The PDK used here is IHP SG13G2 with a modified .lib file: the timing, capacitance and power values were changed, while the .lef, .gds and wire RC files are unchanged. All results below are for the modified .lib, and differ from what the original PDK gives.

--- src/rtl/muldiv_unit_if.sv ---
// Request/response bundle between the execute stage and the HI/LO multiply/divide unit.
interface muldiv_unit_if #(
    parameter int WIDTH = 32
) ();
    logic             start;
    logic [1:0]       op;
    logic [WIDTH-1:0] opr1;
    logic [WIDTH-1:0] opr2;
    logic [1:0]       write_opt;
    logic [WIDTH-1:0] write_data;
    logic [WIDTH-1:0] hi;
    logic [WIDTH-1:0] lo;
    logic             busy;
    logic             done;

    modport master (
        output start, op, opr1, opr2, write_opt, write_data,
        input  hi, lo, busy, done
    );

    modport slave (
        input  start, op, opr1, opr2, write_opt, write_data,
        output hi, lo, busy, done
    );
endinterface

--- src/rtl/muldiv_unit.sv ---
// HI/LO arithmetic unit: pipelined signed/unsigned multiply and iterative
// restoring signed/unsigned divide, with direct software writes to HI/LO.
module muldiv_unit #(
    parameter int WIDTH       = 32,
    parameter int MUL_LATENCY = 4
) (
    input  logic         clk,
    input  logic         rst,
    muldiv_unit_if.slave bus
);
    localparam int CNT_MAX = (WIDTH > MUL_LATENCY) ? WIDTH : MUL_LATENCY;
    localparam int CNT_W   = $clog2(CNT_MAX + 1);
    localparam int PW      = 2 * WIDTH;

    typedef enum logic [1:0] {
        ST_IDLE     = 2'd0,
        ST_MUL      = 2'd1,
        ST_DIV_ITER = 2'd2,
        ST_DIV_FIX  = 2'd3
    } state_t;

    state_t           state_q, state_d;
    logic [CNT_W-1:0] cnt_q, cnt_d;
    logic [PW-1:0]    pipe_q [MUL_LATENCY];
    logic [PW-1:0]    pipe_d [MUL_LATENCY];
    logic [WIDTH-1:0] quo_q, quo_d;
    logic [WIDTH-1:0] rem_q, rem_d;
    logic [WIDTH-1:0] dvs_q, dvs_d;
    logic [WIDTH-1:0] dividend_q, dividend_d;
    logic             quo_neg_q, quo_neg_d;
    logic             rem_neg_q, rem_neg_d;
    logic             div_zero_q, div_zero_d;
    logic [WIDTH-1:0] hi_q, hi_d;
    logic [WIDTH-1:0] lo_q, lo_d;
    logic             busy_q, busy_d;
    logic             done_q, done_d;

    // Datapath helpers: operand extension, product, magnitudes, divider step, sign fix-up.
    logic             mul_signed_s;
    logic             div_signed_s;
    logic [PW-1:0]    mul_a_s, mul_b_s, product_s;
    logic [WIDTH-1:0] abs1_s, abs2_s;
    logic [WIDTH:0]   shifted_s;
    logic [WIDTH-1:0] diff_s;
    logic             ge_s;
    logic [WIDTH-1:0] quo_fix_s, rem_fix_s;

    // Combinational arithmetic feeding the state update.
    always_comb begin
        mul_signed_s = (bus.op == 2'b00);
        div_signed_s = (bus.op == 2'b10);
        mul_a_s      = mul_signed_s ? {{WIDTH{bus.opr1[WIDTH-1]}}, bus.opr1}
                                    : {{WIDTH{1'b0}}, bus.opr1};
        mul_b_s      = mul_signed_s ? {{WIDTH{bus.opr2[WIDTH-1]}}, bus.opr2}
                                    : {{WIDTH{1'b0}}, bus.opr2};
        product_s    = mul_a_s * mul_b_s;
        abs1_s       = (div_signed_s && bus.opr1[WIDTH-1]) ? (~bus.opr1 + WIDTH'(1)) : bus.opr1;
        abs2_s       = (div_signed_s && bus.opr2[WIDTH-1]) ? (~bus.opr2 + WIDTH'(1)) : bus.opr2;
        // Partial remainder stays below the divisor, so the W-bit difference is exact.
        shifted_s    = {rem_q, quo_q[WIDTH-1]};
        ge_s         = (shifted_s >= {1'b0, dvs_q});
        diff_s       = shifted_s[WIDTH-1:0] - dvs_q;
        quo_fix_s    = quo_neg_q ? (~quo_q + WIDTH'(1)) : quo_q;
        rem_fix_s    = rem_neg_q ? (~rem_q + WIDTH'(1)) : rem_q;
    end

    // Next-state logic: direct writes first, then FSM; a completion overrides any write.
    always_comb begin
        state_d    = state_q;
        cnt_d      = cnt_q;
        pipe_d     = pipe_q;
        quo_d      = quo_q;
        rem_d      = rem_q;
        dvs_d      = dvs_q;
        dividend_d = dividend_q;
        quo_neg_d  = quo_neg_q;
        rem_neg_d  = rem_neg_q;
        div_zero_d = div_zero_q;
        hi_d       = hi_q;
        lo_d       = lo_q;
        busy_d     = busy_q;
        done_d     = 1'b0;

        if (bus.write_opt[0]) begin
            lo_d = bus.write_data;
        end else begin
            lo_d = lo_q;
        end
        if (bus.write_opt[1]) begin
            hi_d = bus.write_data;
        end else begin
            hi_d = hi_q;
        end

        case (state_q)
            ST_IDLE: begin
                if (bus.start) begin
                    busy_d = 1'b1;
                    if (bus.op[1]) begin
                        state_d    = ST_DIV_ITER;
                        cnt_d      = CNT_W'(WIDTH - 1);
                        quo_d      = abs1_s;
                        rem_d      = '0;
                        dvs_d      = abs2_s;
                        dividend_d = bus.opr1;
                        quo_neg_d  = div_signed_s && (bus.opr1[WIDTH-1] ^ bus.opr2[WIDTH-1]);
                        rem_neg_d  = div_signed_s && bus.opr1[WIDTH-1];
                        div_zero_d = (bus.opr2 == '0);
                    end else begin
                        state_d   = ST_MUL;
                        cnt_d     = CNT_W'(MUL_LATENCY - 1);
                        pipe_d[0] = product_s;
                    end
                end else begin
                    busy_d = 1'b0;
                end
            end
            ST_MUL: begin
                for (int i = 1; i < MUL_LATENCY; i++) begin
                    pipe_d[i] = pipe_q[i-1];
                end
                if (cnt_q == '0) begin
                    {hi_d, lo_d} = pipe_q[MUL_LATENCY-1];
                    busy_d       = 1'b0;
                    done_d       = 1'b1;
                    state_d      = ST_IDLE;
                end else begin
                    cnt_d = cnt_q - CNT_W'(1);
                end
            end
            ST_DIV_ITER: begin
                quo_d = {quo_q[WIDTH-2:0], ge_s};
                rem_d = ge_s ? diff_s : shifted_s[WIDTH-1:0];
                if (cnt_q == '0) begin
                    state_d = ST_DIV_FIX;
                end else begin
                    cnt_d = cnt_q - CNT_W'(1);
                end
            end
            ST_DIV_FIX: begin
                if (div_zero_q) begin
                    lo_d = '1;
                    hi_d = dividend_q;
                end else begin
                    lo_d = quo_fix_s;
                    hi_d = rem_fix_s;
                end
                busy_d  = 1'b0;
                done_d  = 1'b1;
                state_d = ST_IDLE;
            end
            default: begin
                state_d = ST_IDLE;
                busy_d  = 1'b0;
            end
        endcase
    end

    // State registers with asynchronous reset discarding any in-flight operation.
    always_ff @(posedge clk or posedge rst) begin
        if (rst) begin
            state_q    <= ST_IDLE;
            cnt_q      <= '0;
            for (int i = 0; i < MUL_LATENCY; i++) begin
                pipe_q[i] <= '0;
            end
            quo_q      <= '0;
            rem_q      <= '0;
            dvs_q      <= '0;
            dividend_q <= '0;
            quo_neg_q  <= 1'b0;
            rem_neg_q  <= 1'b0;
            div_zero_q <= 1'b0;
            hi_q       <= '0;
            lo_q       <= '0;
            busy_q     <= 1'b0;
            done_q     <= 1'b0;
        end else begin
            state_q    <= state_d;
            cnt_q      <= cnt_d;
            pipe_q     <= pipe_d;
            quo_q      <= quo_d;
            rem_q      <= rem_d;
            dvs_q      <= dvs_d;
            dividend_q <= dividend_d;
            quo_neg_q  <= quo_neg_d;
            rem_neg_q  <= rem_neg_d;
            div_zero_q <= div_zero_d;
            hi_q       <= hi_d;
            lo_q       <= lo_d;
            busy_q     <= busy_d;
            done_q     <= done_d;
        end
    end

    assign bus.hi   = hi_q;
    assign bus.lo   = lo_q;
    assign bus.busy = busy_q;
    assign bus.done = done_q;
endmodule

--- src/flat_wrapper.sv ---
// flat-port wrapper written by rule: the top's interface ports become plain ports
module muldiv_unit_flat 
#(
    parameter int WIDTH       = 32,
    parameter int MUL_LATENCY = 4
)
  (clk, rst, bus_start, bus_op, bus_opr1, bus_opr2, bus_write_opt, bus_write_data, bus_hi, bus_lo, bus_busy, bus_done);
  muldiv_unit_if #(.WIDTH(WIDTH)) bus_i ();
  input  logic clk;
  input  logic rst;
  input wire logic [$bits(bus_i.start)-1:0] bus_start;
  input wire logic [$bits(bus_i.op)-1:0] bus_op;
  input wire logic [$bits(bus_i.opr1)-1:0] bus_opr1;
  input wire logic [$bits(bus_i.opr2)-1:0] bus_opr2;
  input wire logic [$bits(bus_i.write_opt)-1:0] bus_write_opt;
  input wire logic [$bits(bus_i.write_data)-1:0] bus_write_data;
  output wire logic [$bits(bus_i.hi)-1:0] bus_hi;
  output wire logic [$bits(bus_i.lo)-1:0] bus_lo;
  output wire logic [$bits(bus_i.busy)-1:0] bus_busy;
  output wire logic [$bits(bus_i.done)-1:0] bus_done;
  assign bus_i.start = bus_start;
  assign bus_i.op = bus_op;
  assign bus_i.opr1 = bus_opr1;
  assign bus_i.opr2 = bus_opr2;
  assign bus_i.write_opt = bus_write_opt;
  assign bus_i.write_data = bus_write_data;
  assign bus_hi = bus_i.hi;
  assign bus_lo = bus_i.lo;
  assign bus_busy = bus_i.busy;
  assign bus_done = bus_i.done;
  muldiv_unit #(.WIDTH(WIDTH), .MUL_LATENCY(MUL_LATENCY)) u_core (.clk(clk), .rst(rst), .bus(bus_i));
endmodule
--- config.mk ---
export PLATFORM = ihp-sg13g2
export DESIGN_NAME = muldiv_unit_flat
export DESIGN_NICKNAME = d
export VERILOG_FILES = /design/src/rtl/muldiv_unit_if.sv /design/src/rtl/muldiv_unit.sv /design/src/flat_wrapper.sv
export SDC_FILE = /design/constraint.sdc
export NUM_CORES = 2
export LEC_CHECK = 0
export BUFFER_PORTS_ARGS = -buffer_cell sg13g2_buf_2
export CAP_MARGIN = 20
export CORE_MARGIN = 25
export CORE_UTILIZATION = 45
export DETAILED_ROUTE_END_ITERATION = 16
export GPL_ROUTABILITY_DRIVEN = 1
export HOLD_SLACK_MARGIN = 0.1
export LIB_FILES = /design/modified/sg13g2_stdcell_typ_1p20V_25C.lib
export PLACE_DENSITY = 0.65
export REMOVE_ABC_BUFFERS = 1
export SLEW_MARGIN = 20
export SYNTH_ARGS = -nofsm -noshare
export SYNTH_HDL_FRONTEND = slang
export SYNTH_SLANG_ARGS = --single-unit
--- constraint.sdc ---
create_clock -name clk -period 9.4 [get_ports clk]
set_input_delay 0.47 -clock clk [delete_from_list [all_inputs] [get_ports clk]]
set_output_delay 0.47 -clock clk [all_outputs]
set_load 0.1 [all_outputs]
--- ihp-sg13g2_excerpts/config.mk ---
# Some lines of ihp-sg13g2/config.mk
# The design's config.mk overrides what is set with ?=.
export DONT_USE_CELLS += \
sg13g2_lgcp_1 \
sg13g2_sighold \
sg13g2_slgcp_1 \
sg13g2_dfrbp_2
export CORE_MARGIN ?= 17.5
export PLACE_DENSITY ?= 0.65
export MIN_ROUTING_LAYER    ?= Metal2
export MAX_ROUTING_LAYER    ?= Metal5
--- ihp-sg13g2_excerpts/tech.lef ---
# Some lines of ihp-sg13g2/lef/sg13g2_tech.lef
LAYER Metal1
  TYPE ROUTING ;
  DIRECTION HORIZONTAL ;
  PITCH 0.42 ;
  WIDTH 0.16 ;
END Metal1
LAYER Metal2
  TYPE ROUTING ;
  DIRECTION VERTICAL ;
  PITCH 0.48 ;
  WIDTH 0.20 ;
END Metal2
LAYER Metal3
  TYPE ROUTING ;
  DIRECTION HORIZONTAL ;
  PITCH 0.42 ;
  WIDTH 0.20 ;
END Metal3
LAYER Metal4
  TYPE ROUTING ;
  DIRECTION VERTICAL ;
  PITCH 0.48 ;
  WIDTH 0.20 ;
END Metal4
LAYER Metal5
  TYPE ROUTING ;
  DIRECTION HORIZONTAL ;
  PITCH 0.42 ;
  WIDTH 0.20 ;
END Metal5
# Some lines of ihp-sg13g2/lef/sg13g2_stdcell.lef
SITE CoreSite
  CLASS CORE ;
  SIZE 0.48 BY 3.78 ;
END CoreSite
--- ihp-sg13g2_excerpts/setRC.tcl ---
# Some lines of ihp-sg13g2/setRC.tcl
# Resistance in kohm and capacitance in pF, per um of wire. Final timing uses extracted values instead.
set_layer_rc -layer Metal2 -resistance 2.53519E-03 -capacitance 1.69121E-04
set_layer_rc -layer Metal3 -resistance 1.54329E-03 -capacitance 1.82832E-04
set_layer_rc -layer Metal4 -resistance 6.31424E-04 -capacitance 1.66454E-04
set_layer_rc -layer Metal5 -resistance 6.84051E-04 -capacitance 8.57431E-05
set_wire_rc -signal -resistance 2.07259E-03 -capacitance 1.73072E-04
set_wire_rc -clock -resistance 2.48603E-03 -capacitance 1.44812E-04
--- ihp-sg13g2_excerpts/modified/cells.lib ---
/* modified .lib (not the original values) */
/* Excerpt of the modified library that the flow read. It holds, for a selection of cell families,
   the type with the most instances after synthesis. Some cells of the worst setup path after
   synthesis are included. Delay tables are given for some arcs of that path, cut to the rows and
   columns near its slews and loads. Further tables are examples, with their first few index points
   only. Other cells, attributes and tables are omitted. */
/* /design/modified/sg13g2_stdcell_typ_1p20V_25C.lib (modified) */
library (sg13g2_stdcell_typ_1p20V_25C) {
  delay_model : table_lookup;
  capacitive_load_unit (1,pf);
  leakage_power_unit : "1pW";
  time_unit : "1ns";
  voltage_unit : "1V";
  input_threshold_pct_fall : 50;
  input_threshold_pct_rise : 50;
  nom_voltage : 1.2;
  output_threshold_pct_fall : 50;
  output_threshold_pct_rise : 50;
  slew_lower_threshold_pct_fall : 20;
  slew_lower_threshold_pct_rise : 20;
  slew_upper_threshold_pct_fall : 80;
  slew_upper_threshold_pct_rise : 80;
  power_lut_template (POWER_7x7ds1) {
    variable_1 : input_transition_time;
    variable_2 : total_output_net_capacitance;
  }
  lu_table_template (TIMING_DELAY_7x7ds1) {
    variable_1 : input_net_transition;
    variable_2 : total_output_net_capacitance;
  }
  power_lut_template (passive_POWER_7x1ds1) {
    variable_1 : input_transition_time;
  }
  cell (sg13g2_a21oi_1) {
    area : 9.072;
    cell_leakage_power : 130.504;
    pin (Y) {
      direction : "output";
      function : "!((A1*A2)+B1)";
    }
    pin (A1) {
      direction : "input";
      capacitance : 0.00316462;
      rise_capacitance : 0.00313522;
      fall_capacitance : 0.00319402;
    }
    pin (A2) {
      direction : "input";
      capacitance : 0.00320196;
      rise_capacitance : 0.00325061;
      fall_capacitance : 0.00315332;
    }
    pin (B1) {
      direction : "input";
      capacitance : 0.0030222;
      rise_capacitance : 0.00309624;
      fall_capacitance : 0.00294818;
    }
  }
  cell (sg13g2_a21oi_2) {
    area : 14.5152;
    pin (Y) {
      direction : "output";
      function : "!((A1*A2)+B1)";
      timing () {
        related_pin : "A2";
        timing_sense : negative_unate;
        timing_type : combinational;
        cell_fall (TIMING_DELAY_7x7ds1) {
          index_1 ("0.0966, 0.174, 0.3294");
          index_2 ("0.001, 0.0468");
          values ( \
            "0.0858756, 0.21914", \
            "0.108296, 0.259475", \
            "0.139113, 0.326087" \
          );
        }
      }
    }
    pin (A1) {
      direction : "input";
      capacitance : 0.00610369;
      rise_capacitance : 0.00604602;
      fall_capacitance : 0.00616136;
    }
    pin (A2) {
      direction : "input";
      capacitance : 0.00638429;
      rise_capacitance : 0.00647993;
      fall_capacitance : 0.00628866;
    }
    pin (B1) {
      direction : "input";
      capacitance : 0.00592212;
      rise_capacitance : 0.00607073;
      fall_capacitance : 0.00577349;
    }
  }
  cell (sg13g2_and2_1) {
    area : 9.072;
    cell_leakage_power : 94.9509;
    pin (X) {
      direction : "output";
      function : "(A*B)";
      timing () {
        related_pin : "A";
        timing_sense : positive_unate;
        timing_type : combinational;
        cell_rise (TIMING_DELAY_7x7ds1) {
          index_1 ("0.0186, 0.0966");
          index_2 ("0.001, 0.0234, 0.039");
          values ( \
            "0.0729272, 0.14859, 0.196664", \
            "0.108336, 0.18507, 0.233059" \
          );
        }
      }
    }
    pin (A) {
      direction : "input";
      capacitance : 0.00241543;
      rise_capacitance : 0.00241715;
      fall_capacitance : 0.0024137;
    }
    pin (B) {
      direction : "input";
      capacitance : 0.00240931;
      rise_capacitance : 0.00246002;
      fall_capacitance : 0.0023586;
    }
  }
  cell (sg13g2_buf_1) {
    area : 7.2576;
    cell_leakage_power : 132.38;
    pin (X) {
      direction : "output";
      function : "A";
    }
    pin (A) {
      direction : "input";
      capacitance : 0.00251236;
      rise_capacitance : 0.00254493;
      fall_capacitance : 0.0024798;
    }
  }
  cell (sg13g2_buf_4) {
    area : 14.5152;
    pin (X) {
      direction : "output";
      function : "A";
      timing () {
        related_pin : "A";
        timing_sense : positive_unate;
        timing_type : combinational;
        cell_rise (TIMING_DELAY_7x7ds1) {
          index_1 ("0.0186, 0.0966, 0.174, 0.3294");
          index_2 ("0.001, 0.0936");
          values ( \
            "0.0907043, 0.187484", \
            "0.144079, 0.242373", \
            "0.181848, 0.283308", \
            "0.2381, 0.346428" \
          );
        }
      }
    }
    pin (A) {
      direction : "input";
      capacitance : 0.00410939;
      rise_capacitance : 0.00428371;
      fall_capacitance : 0.00393507;
    }
  }
  cell (sg13g2_dfrbpq_1) {
    area : 48.9888;
    cell_leakage_power : 342.046;
    pin (Q) {
      direction : "output";
      function : "IQ";
      timing () {
        related_pin : "CLK";
        timing_sense : non_unate;
        timing_type : rising_edge;
        cell_rise (TIMING_DELAY_7x7ds1) {
          index_1 ("0.0186, 0.0966");
          index_2 ("0.001, 0.0234");
          values ( \
            "0.207895, 0.294669", \
            "0.257864, 0.345404" \
          );
        }
      }
    }
    pin (CLK) {
      direction : "input";
      capacitance : 0.00276968;
      rise_capacitance : 0.00296935;
      fall_capacitance : 0.00253673;
      internal_power () {
        rise_power (passive_POWER_7x1ds1) {
          index_1 ("0.0186, 0.0966");
          values ( \
            "0.0133666, 0.0128992" \
          );
        }
      }
    }
    pin (D) {
      direction : "input";
      capacitance : 0.00141962;
      rise_capacitance : 0.00140953;
      fall_capacitance : 0.00142972;
    }
    pin (RESET_B) {
      direction : "input";
      capacitance : 0.00508666;
      rise_capacitance : 0.00509659;
      fall_capacitance : 0.00507838;
    }
    ff (IQ,IQN) {
      clear : "RESET_B'";
      clocked_on : "CLK";
      next_state : "D";
    }
  }
  cell (sg13g2_inv_1) {
    area : 5.4432;
    cell_leakage_power : 83.1642;
    pin (Y) {
      direction : "output";
      function : "!(A)";
      timing () {
        related_pin : "A";
        timing_sense : negative_unate;
        timing_type : combinational;
        cell_rise (TIMING_DELAY_7x7ds1) {
          index_1 ("0.0186, 0.0966, 0.174");
          index_2 ("0.001, 0.0234, 0.039");
          values ( \
            "0.0242663, 0.100178, 0.151202", \
            "0.0470034, 0.150307, 0.203364", \
            "0.058362, 0.190015, 0.24926" \
          );
        }
      }
    }
    pin (A) {
      direction : "input";
      capacitance : 0.0028101;
      rise_capacitance : 0.00286082;
      fall_capacitance : 0.0027594;
    }
  }
  cell (sg13g2_mux2_1) {
    area : 18.144;
    cell_leakage_power : 298.07;
    pin (X) {
      direction : "output";
      function : "(!S*A0)+(S*A1)";
      timing () {
        related_pin : "A0";
        timing_sense : positive_unate;
        timing_type : combinational;
        cell_rise (TIMING_DELAY_7x7ds1) {
          index_1 ("0.0186, 0.0966");
          index_2 ("0.001, 0.0234, 0.039");
          values ( \
            "0.0987584, 0.187037, 0.242526", \
            "0.143152, 0.231846, 0.287456" \
          );
        }
      }
    }
    pin (A0) {
      direction : "input";
      capacitance : 0.00286397;
      rise_capacitance : 0.0029077;
      fall_capacitance : 0.00282022;
    }
    pin (A1) {
      direction : "input";
      capacitance : 0.00297115;
      rise_capacitance : 0.00301471;
      fall_capacitance : 0.00292759;
    }
    pin (S) {
      direction : "input";
      capacitance : 0.00520182;
      rise_capacitance : 0.00524949;
      fall_capacitance : 0.00515415;
    }
  }
  cell (sg13g2_nand2_1) {
    area : 7.2576;
    cell_leakage_power : 53.6221;
    pin (Y) {
      direction : "output";
      function : "!(A*B)";
      internal_power () {
        related_pin : "B";
        rise_power (POWER_7x7ds1) {
          index_1 ("0.0186, 0.0966");
          index_2 ("0.001, 0.0234, 0.039");
          values ( \
            "0.00318413, 0.00342496, 0.00338467", \
            "0.00293511, 0.00320275, 0.00321124" \
          );
        }
      }
    }
    pin (A) {
      direction : "input";
      capacitance : 0.00285707;
      rise_capacitance : 0.00289836;
      fall_capacitance : 0.00281578;
    }
    pin (B) {
      direction : "input";
      capacitance : 0.00294834;
      rise_capacitance : 0.00306507;
      fall_capacitance : 0.0028316;
    }
  }
  cell (sg13g2_nand2b_1) {
    area : 9.072;
    pin (Y) {
      direction : "output";
      function : "!(!A_N*B)";
      timing () {
        related_pin : "A_N";
        timing_sense : positive_unate;
        timing_type : combinational;
        cell_rise (TIMING_DELAY_7x7ds1) {
          index_1 ("0.0966, 0.174, 0.3294");
          index_2 ("0.001, 0.0234, 0.039");
          values ( \
            "0.142687, 0.25298, 0.325972", \
            "0.177813, 0.289115, 0.361993", \
            "0.227309, 0.342352, 0.415082" \
          );
        }
      }
    }
    pin (A_N) {
      direction : "input";
      capacitance : 0.00221976;
      rise_capacitance : 0.00224938;
      fall_capacitance : 0.00219014;
    }
    pin (B) {
      direction : "input";
      capacitance : 0.00299512;
      rise_capacitance : 0.00311227;
      fall_capacitance : 0.00287797;
    }
  }
  cell (sg13g2_nor2_1) {
    area : 7.2576;
    cell_leakage_power : 72.9727;
    pin (Y) {
      direction : "output";
      function : "!(A+B)";
      timing () {
        related_pin : "B";
        timing_sense : negative_unate;
        timing_type : combinational;
        cell_rise (TIMING_DELAY_7x7ds1) {
          index_1 ("0.0186, 0.0966, 0.174");
          index_2 ("0.001, 0.0234");
          values ( \
            "0.0396969, 0.18803", \
            "0.0653165, 0.227571", \
            "0.0791551, 0.264823" \
          );
        }
      }
    }
    pin (A) {
      direction : "input";
      capacitance : 0.00325353;
      rise_capacitance : 0.00322303;
      fall_capacitance : 0.00328402;
    }
    pin (B) {
      direction : "input";
      capacitance : 0.00312339;
      rise_capacitance : 0.00320226;
      fall_capacitance : 0.00304451;
    }
  }
  cell (sg13g2_o21ai_1) {
    area : 9.072;
    cell_leakage_power : 135.505;
    pin (Y) {
      direction : "output";
      function : "!((A1+A2)*B1)";
      timing () {
        related_pin : "A2";
        timing_sense : negative_unate;
        timing_type : combinational;
        cell_rise (TIMING_DELAY_7x7ds1) {
          index_1 ("0.0186, 0.0966, 0.174");
          index_2 ("0.001, 0.0234");
          values ( \
            "0.0695957, 0.257473", \
            "0.104598, 0.29987", \
            "0.129165, 0.341286" \
          );
        }
      }
    }
    pin (A1) {
      direction : "input";
      capacitance : 0.00269724;
      rise_capacitance : 0.00277134;
      fall_capacitance : 0.00262314;
    }
    pin (A2) {
      direction : "input";
      capacitance : 0.00267248;
      rise_capacitance : 0.00282203;
      fall_capacitance : 0.00252293;
    }
    pin (B1) {
      direction : "input";
      capacitance : 0.0025677;
      rise_capacitance : 0.0026397;
      fall_capacitance : 0.00249571;
    }
  }
  cell (sg13g2_or2_1) {
    area : 9.072;
    cell_leakage_power : 97.6607;
    pin (X) {
      direction : "output";
      function : "(A+B)";
      timing () {
        related_pin : "A";
        timing_sense : positive_unate;
        timing_type : combinational;
        cell_fall (TIMING_DELAY_7x7ds1) {
          index_1 ("0.0186, 0.0966");
          index_2 ("0.001, 0.0234, 0.039");
          values ( \
            "0.14002, 0.237638, 0.29204", \
            "0.184353, 0.283213, 0.337663" \
          );
        }
      }
    }
    pin (A) {
      direction : "input";
      capacitance : 0.0029625;
      rise_capacitance : 0.00295116;
      fall_capacitance : 0.00297383;
    }
    pin (B) {
      direction : "input";
      capacitance : 0.00275654;
      rise_capacitance : 0.00281875;
      fall_capacitance : 0.00269432;
    }
  }
  cell (sg13g2_xnor2_1) {
    area : 14.5152;
    cell_leakage_power : 146.075;
    pin (Y) {
      direction : "output";
      function : "!(A^B)";
      timing () {
        related_pin : "B";
        timing_sense : non_unate;
        timing_type : combinational;
        cell_rise (TIMING_DELAY_7x7ds1) {
          index_1 ("0.0966, 0.174, 0.3294");
          index_2 ("0.001, 0.0234, 0.039");
          values ( \
            "0.127492, 0.365417, 0.518046", \
            "0.157486, 0.42334, 0.577607", \
            "0.198082, 0.524742, 0.693248" \
          );
        }
      }
      internal_power () {
        related_pin : "B";
        rise_power (POWER_7x7ds1) {
          index_1 ("0.0186, 0.0966");
          index_2 ("0.001, 0.0234, 0.039");
          values ( \
            "0.00930695, 0.00926827, 0.00905712", \
            "0.00891244, 0.00909689, 0.00905207" \
          );
        }
      }
    }
    pin (A) {
      direction : "input";
      capacitance : 0.00668993;
      rise_capacitance : 0.00672943;
      fall_capacitance : 0.00665043;
    }
    pin (B) {
      direction : "input";
      capacitance : 0.00605509;
      rise_capacitance : 0.00608044;
      fall_capacitance : 0.00602974;
    }
  }
}
Results with the modified .lib:
## The excerpt's cells in the synthesized netlist

Cells by type:

| library cell | number | total area (sq um) |
|---|---|---|
| xnor2_1 | 2334 | 33878.5 |
| nand2_1 | 2193 | 15915.9 |
| o21ai_1 | 1509 | 13689.6 |
| buf_1 | 1382 | 10030.0 |
| nor2_1 | 981 | 7119.7 |
| a21oi_1 | 906 | 8219.2 |
| dfrbpq_1 | 461 | 22583.8 |
| inv_1 | 321 | 1747.3 |
| mux2_1 | 295 | 5352.5 |
| and2_1 | 256 | 2322.4 |
| nand2b_1 | 241 | 2186.4 |
| or2_1 | 239 | 2168.2 |
| buf_4 | 159 | 2307.9 |
| a21oi_2 | 6 | 87.1 |
| types not in the excerpt (22) | 2995 | 35710.2 |
| total | 14278 | 163318.8 |

## Worst setup path after synthesis, arc by arc

No wires, ideal clock.

- Path type: in2reg
- Arrival at the input port: 0.4700 ns

Arc by arc:

| library cell | arc | edges | input slew (ns) | fanout | load capacitance (pF) | cell delay (ns) | output arrival (ns) |
|---|---|---|---|---|---|---|---|
| buf_4 | A->X | fall->fall | 0.0000 | 4 | 0.0115 | 0.0778 | 0.5478 |
| or2_1 | A->X | fall->fall | 0.0300 | 1 | 0.0094 | 0.1829 | 0.7307 |
| buf_8 | A->X | fall->fall | 0.0701 | 10 | 0.0295 | 0.1251 | 0.8558 |
| nor2_1 | B->Y | fall->rise | 0.0362 | 3 | 0.0128 | 0.1253 | 0.9811 |
| buf_4 | A->X | rise->rise | 0.1391 | 10 | 0.0318 | 0.1981 | 1.1792 |
| nand2_2 | A->Y | rise->fall | 0.0677 | 1 | 0.0094 | 0.1029 | 1.2821 |
| buf_8 | A->X | fall->fall | 0.1002 | 6 | 0.0195 | 0.1382 | 1.4204 |
| xor2_1 | B->X | fall->rise | 0.0329 | 3 | 0.0175 | 0.2603 | 1.6806 |
| xnor2_1 | B->Y | rise->rise | 0.2902 | 3 | 0.0128 | 0.3526 | 2.0332 |
| xnor2_1 | A->Y | rise->rise | 0.2954 | 2 | 0.0130 | 0.3495 | 2.3827 |
| xnor2_1 | B->Y | rise->rise | 0.2753 | 2 | 0.0090 | 0.2938 | 2.6764 |
| xor2_1 | B->X | rise->rise | 0.2416 | 1 | 0.0061 | 0.2887 | 2.9652 |
| [18 not listed] | n/a | n/a | n/a | n/a | n/a | n/a | n/a |
| buf_4 | A->X | fall->fall | 0.0956 | 3 | 0.0126 | 0.1376 | 7.3440 |
| o21ai_1 | A1->Y | fall->rise | 0.0350 | 1 | 0.0065 | 0.1326 | 7.4765 |
| a21oi_2 | A2->Y | rise->fall | 0.1276 | 2 | 0.0057 | 0.1092 | 7.5857 |
| o21ai_1 | A1->Y | fall->rise | 0.0605 | 2 | 0.0093 | 0.1678 | 7.7535 |
| a21oi_2 | A2->Y | rise->fall | 0.1536 | 1 | 0.0025 | 0.1073 | 7.8608 |
| o21ai_1 | A2->Y | fall->rise | 0.0544 | 2 | 0.0096 | 0.1586 | 8.0194 |
| a21oi_2 | A2->Y | rise->fall | 0.1582 | 3 | 0.0088 | 0.1290 | 8.1484 |
| o21ai_1 | A1->Y | fall->rise | 0.0758 | 2 | 0.0047 | 0.1359 | 8.2843 |
| nand2b_1 | A_N->Y | rise->rise | 0.1033 | 1 | 0.0026 | 0.1538 | 8.4381 |
| o21ai_1 | B1->Y | rise->fall | 0.0764 | 1 | 0.0060 | 0.0836 | 8.5217 |
| xor2_1 | B->X | fall->fall | 0.1054 | 1 | 0.0025 | 0.2008 | 8.7225 |
| o21ai_1 | A2->Y | fall->rise | 0.1077 | 1 | 0.0014 | 0.1117 | 8.8343 |

- Arrival time: 8.8343 ns
- Required time: 9.2213 ns
- Slack: 0.3871 ns

Results with the modified .lib:
==> results.py <==
metrics = {
    "outcome": {
        "status": "finished with violations",
        "violations": "max-fanout violations, negative setup slack",
    },
    "critical_path": {
        "critPathMaxFanout": 8,
        "worst-path-buf-inv": 7,
        "cp_top_family": "XOR/XNOR gates",
        "cp-end-kind": "flip-flop",
        "cp.required_ps": 9660,
        "rrSetupSlack_ps": 1980,
        "r2r-end": "u_core.rem_q[4]",
        "slowest_delay_ps": 410,
        "r2r_start": "u_core.quo_q[31]",
        "worst_path_most_repeated_cell": "o21ai_1",
        "cp.arrival_ps": 9680,
        "reg2reg_depth": 36,
        "cp-start-kind": "input pin",
        "slowest_stage": "xor2_1",
        "critical_path_class": "in2reg",
    },
    "drt": {
        "drc": 0,
        "wl_mm": 453,
        "post_drt_wl_per_cell_um": 26.0,
        "dr.pass1.iters": 6,
        "viasPerCell": 5.97,
        "drtIter0Drc": 7624,
        "vias": 104000,
        "detail-route-antenna-nets": 0,
    },
    "logic_synthesis": {
        "synth_area_leaders": "xnor2_1 21%, dfrbpq_1 14%, nand2_1 9.7%",
        "syn_area_sq_um": 163000,
        "synth_common_cells": "2334 x xnor2_1, 2193 x nand2_1, 1509 x o21ai_1, 1382 x buf_1, 981 x nor2_1",
        "syn_inst": 14300,
        "yosysMostFrequentCell": "xnor2_1",
        "synth_top_area_cell": "xnor2_1",
        "avgSynthCellArea_sq_um": 11.4,
        "synth_top_area_share_pct": 20.7,
        "yosysWarnings": 1,
        "synth_cell_types": 36,
        "synth_seq_cells": 461,
        "seq_area_frac_synth_pct": 13.8,
        "yosys_most_used_dff": "dfrbpq_1",
    },
    "placed_design": {
        "routabilityCongestion": 0.584,
        "dp_hpwl_mm": 395,
        "io_buffers": 168,
        "place_area_sq_um": 186000,
    },
    "floorplanning": {
        "chipWidth_um": 652,
        "initial_utilization_pct": 45.4,
        "core_sq_um": 359000,
        "nWellTaps": 0,
        "dieHeight_um": 652,
        "rows": 158,
        "ios": 169,
        "die_area_sq_um": 426000,
    },
    "timing": {
        "fmax_ghz": 0.106,
        "finalHoldViolCount": 0,
        "final_max_slew_viol_count": 0,
        "grt_setup_unrepaired": "true",
        "setup_ws_ps": -18.8,
        "fanout_violations": 1,
        "period_share_pct": 100,
        "fin_skew_ps": 11.8,
        "tightest_slew_ps": 781,
        "relSlewSlack_pct": 68.9,
        "setup_violations": 1,
        "period_minus_slack_ps": 9420,
    },
    "worst_hold_path": {
        "min_path_cells": 3,
        "min_to": "u_core.bus.hi[0]",
        "min-delay-start": "bus_write_data[0]",
        "hold_path_class": "in2reg",
    },
    "clocking": {
        "clk_pin_slew_worst_paths_ps": 30,
        "clockBufferDepth": 3,
        "clkSinkCount": 461,
        "h-tree-depth": 4,
        "clock_latency_ps": 430,
        "cts_tree": "built",
        "cts_buffers": 75,
        "cts-root-buf": "buf_16",
    },
    "global_route": {
        "track_usage_pct": 13.1,
        "grt_max_degree": 17,
        "grt_overflow": 0,
        "grt_pass1_wl_mm": 663,
        "first_global_vias": 96000,
        "antenna_found_initial": 3,
    },
    "final_layout": {
        "fin_nets": 17500,
        "fillers": 21800,
        "area_growth_pct": 18.6,
        "postLayoutCellArea_sq_um": 194000,
        "drive_above_1_share_pct": 6.96,
    },
    "run": {
        "maxCapViolations": 0,
    },
}
## cells by family after synthesis
kind of cell	Yosys count	share of synthesized area (%)
and+or+nand+nor	5140	26.0
buffers and inverters	2173	10.9
AOI/OAI and AO/OA	3202	19.2
muxes	296	3.30
xor gates and xnor gates	3006	26.7
DFF	461	13.8
## how the worst max path moves through the flow
stage | to | start | cells after the start | slack (ps)
2_1_floorplan | u_core.pipe_q[252] | bus_op[0] | 33 | -3840
3_3_place_gp | u_core.pipe_q[252] | bus_opr1[7] | 42 | -1320
3_5_place_dp | u_core.pipe_q[252] | bus_opr1[7] | 42 | -1520
4_1_cts | u_core.pipe_q[252] | bus_opr1[5] | 43 | 0.8
5_1_grt | u_core.pipe_q[252] | bus_opr2[24] | 43 | -850
6_report | u_core.pipe_q[252] | bus_opr2[24] | 43 | -20
## routing by layer
layer,vias to the layer above,wire length [um],GRT usage (%)
Metal5,-,1280,0.0544
Metal4,83,36400,1.01
Metal3,3988,207000,22.3
Metal2,46900,208000,29.6
Metal1,53200,-,-
## repair_timing
| item | CTS | global route |
|---|---|---|
| resized for setup | 14 | 188 |
| pin swaps | 50 | 390 |
| hold buffers | 0 | 0 |
| setup buffers | 59 | 252 |
| endpoints found under the setup margin | 15 | 18 |
## placed cells by master, fill, tap and decap left out, types with 26 or more instances in the layout
cell      count
nand3_1     211
xor2_1      672
dfrbpq_1    461
or2_1       239
nand2b_1    240
or3_1        81
a21oi_1     892
a221oi_1    100
mux2_1      295
buf_2       695
buf_16      121
a22oi_1     357
nand3b_1     40
nor2_1      976
and4_1       26
buf_1      3907
and3_1       90
a21o_1      321
and2_1      256
nand4_1     270
inv_1       321
nand2_2      52
nand2_1    2155
o21ai_1    1509
xnor2_1    2334
buf_8       167
nor2b_1     199
nor4_1       53
buf_4       131
nor3_1      212
## metrics by stage
stage	hold WS [ps]	setup WS [ps]	utilization, %	TNS (ps)	cells
after global routing	310	-853	53.9	-4270	17400
final	336	-18.8	53.9	-18.8	17500
after global placement	379	-1320	51.8	-11110	17100
after detailed placement	387	-1520	51.8	-14640	17100
after floorplan	357	-3840	-	-513650	12400
after CTS	280	0.766	53.0	0	17200
## tightest hold or removal path, cell delays in order
cell and delay, ps:
buf_2 80, a21oi_1 100, o21ai_1 70
## layout make-up
cell class / instances / area (sq um) / share of cell area (%)
diodes: 1 / 5.44 / 0.00281
clock buffers: 82 / 3700 / 1.91
inverters: 323 / 1760 / 0.910
multi-input cells: 11600 / 123000 / 63.7
flip-flops and latches: 461 / 22600 / 11.7
repair buffers: 4939 / 42300 / 21.8
## state kept, by name, summed over array words and instances (netlist names), 2 cells and up
register and count:
u_core.dividend_q 32, u_core.dvs_q 32, u_core.bus.lo 32, u_core.cnt_q 6, u_core.state_q 2, u_core.rem_q 32, u_core.bus.hi 32, u_core.quo_q 32
u_core.pipe_q 256
Power is left out: the tool's default activity adds up to more than one toggle a clock period on the data nets, which glitch-free logic cannot reach.
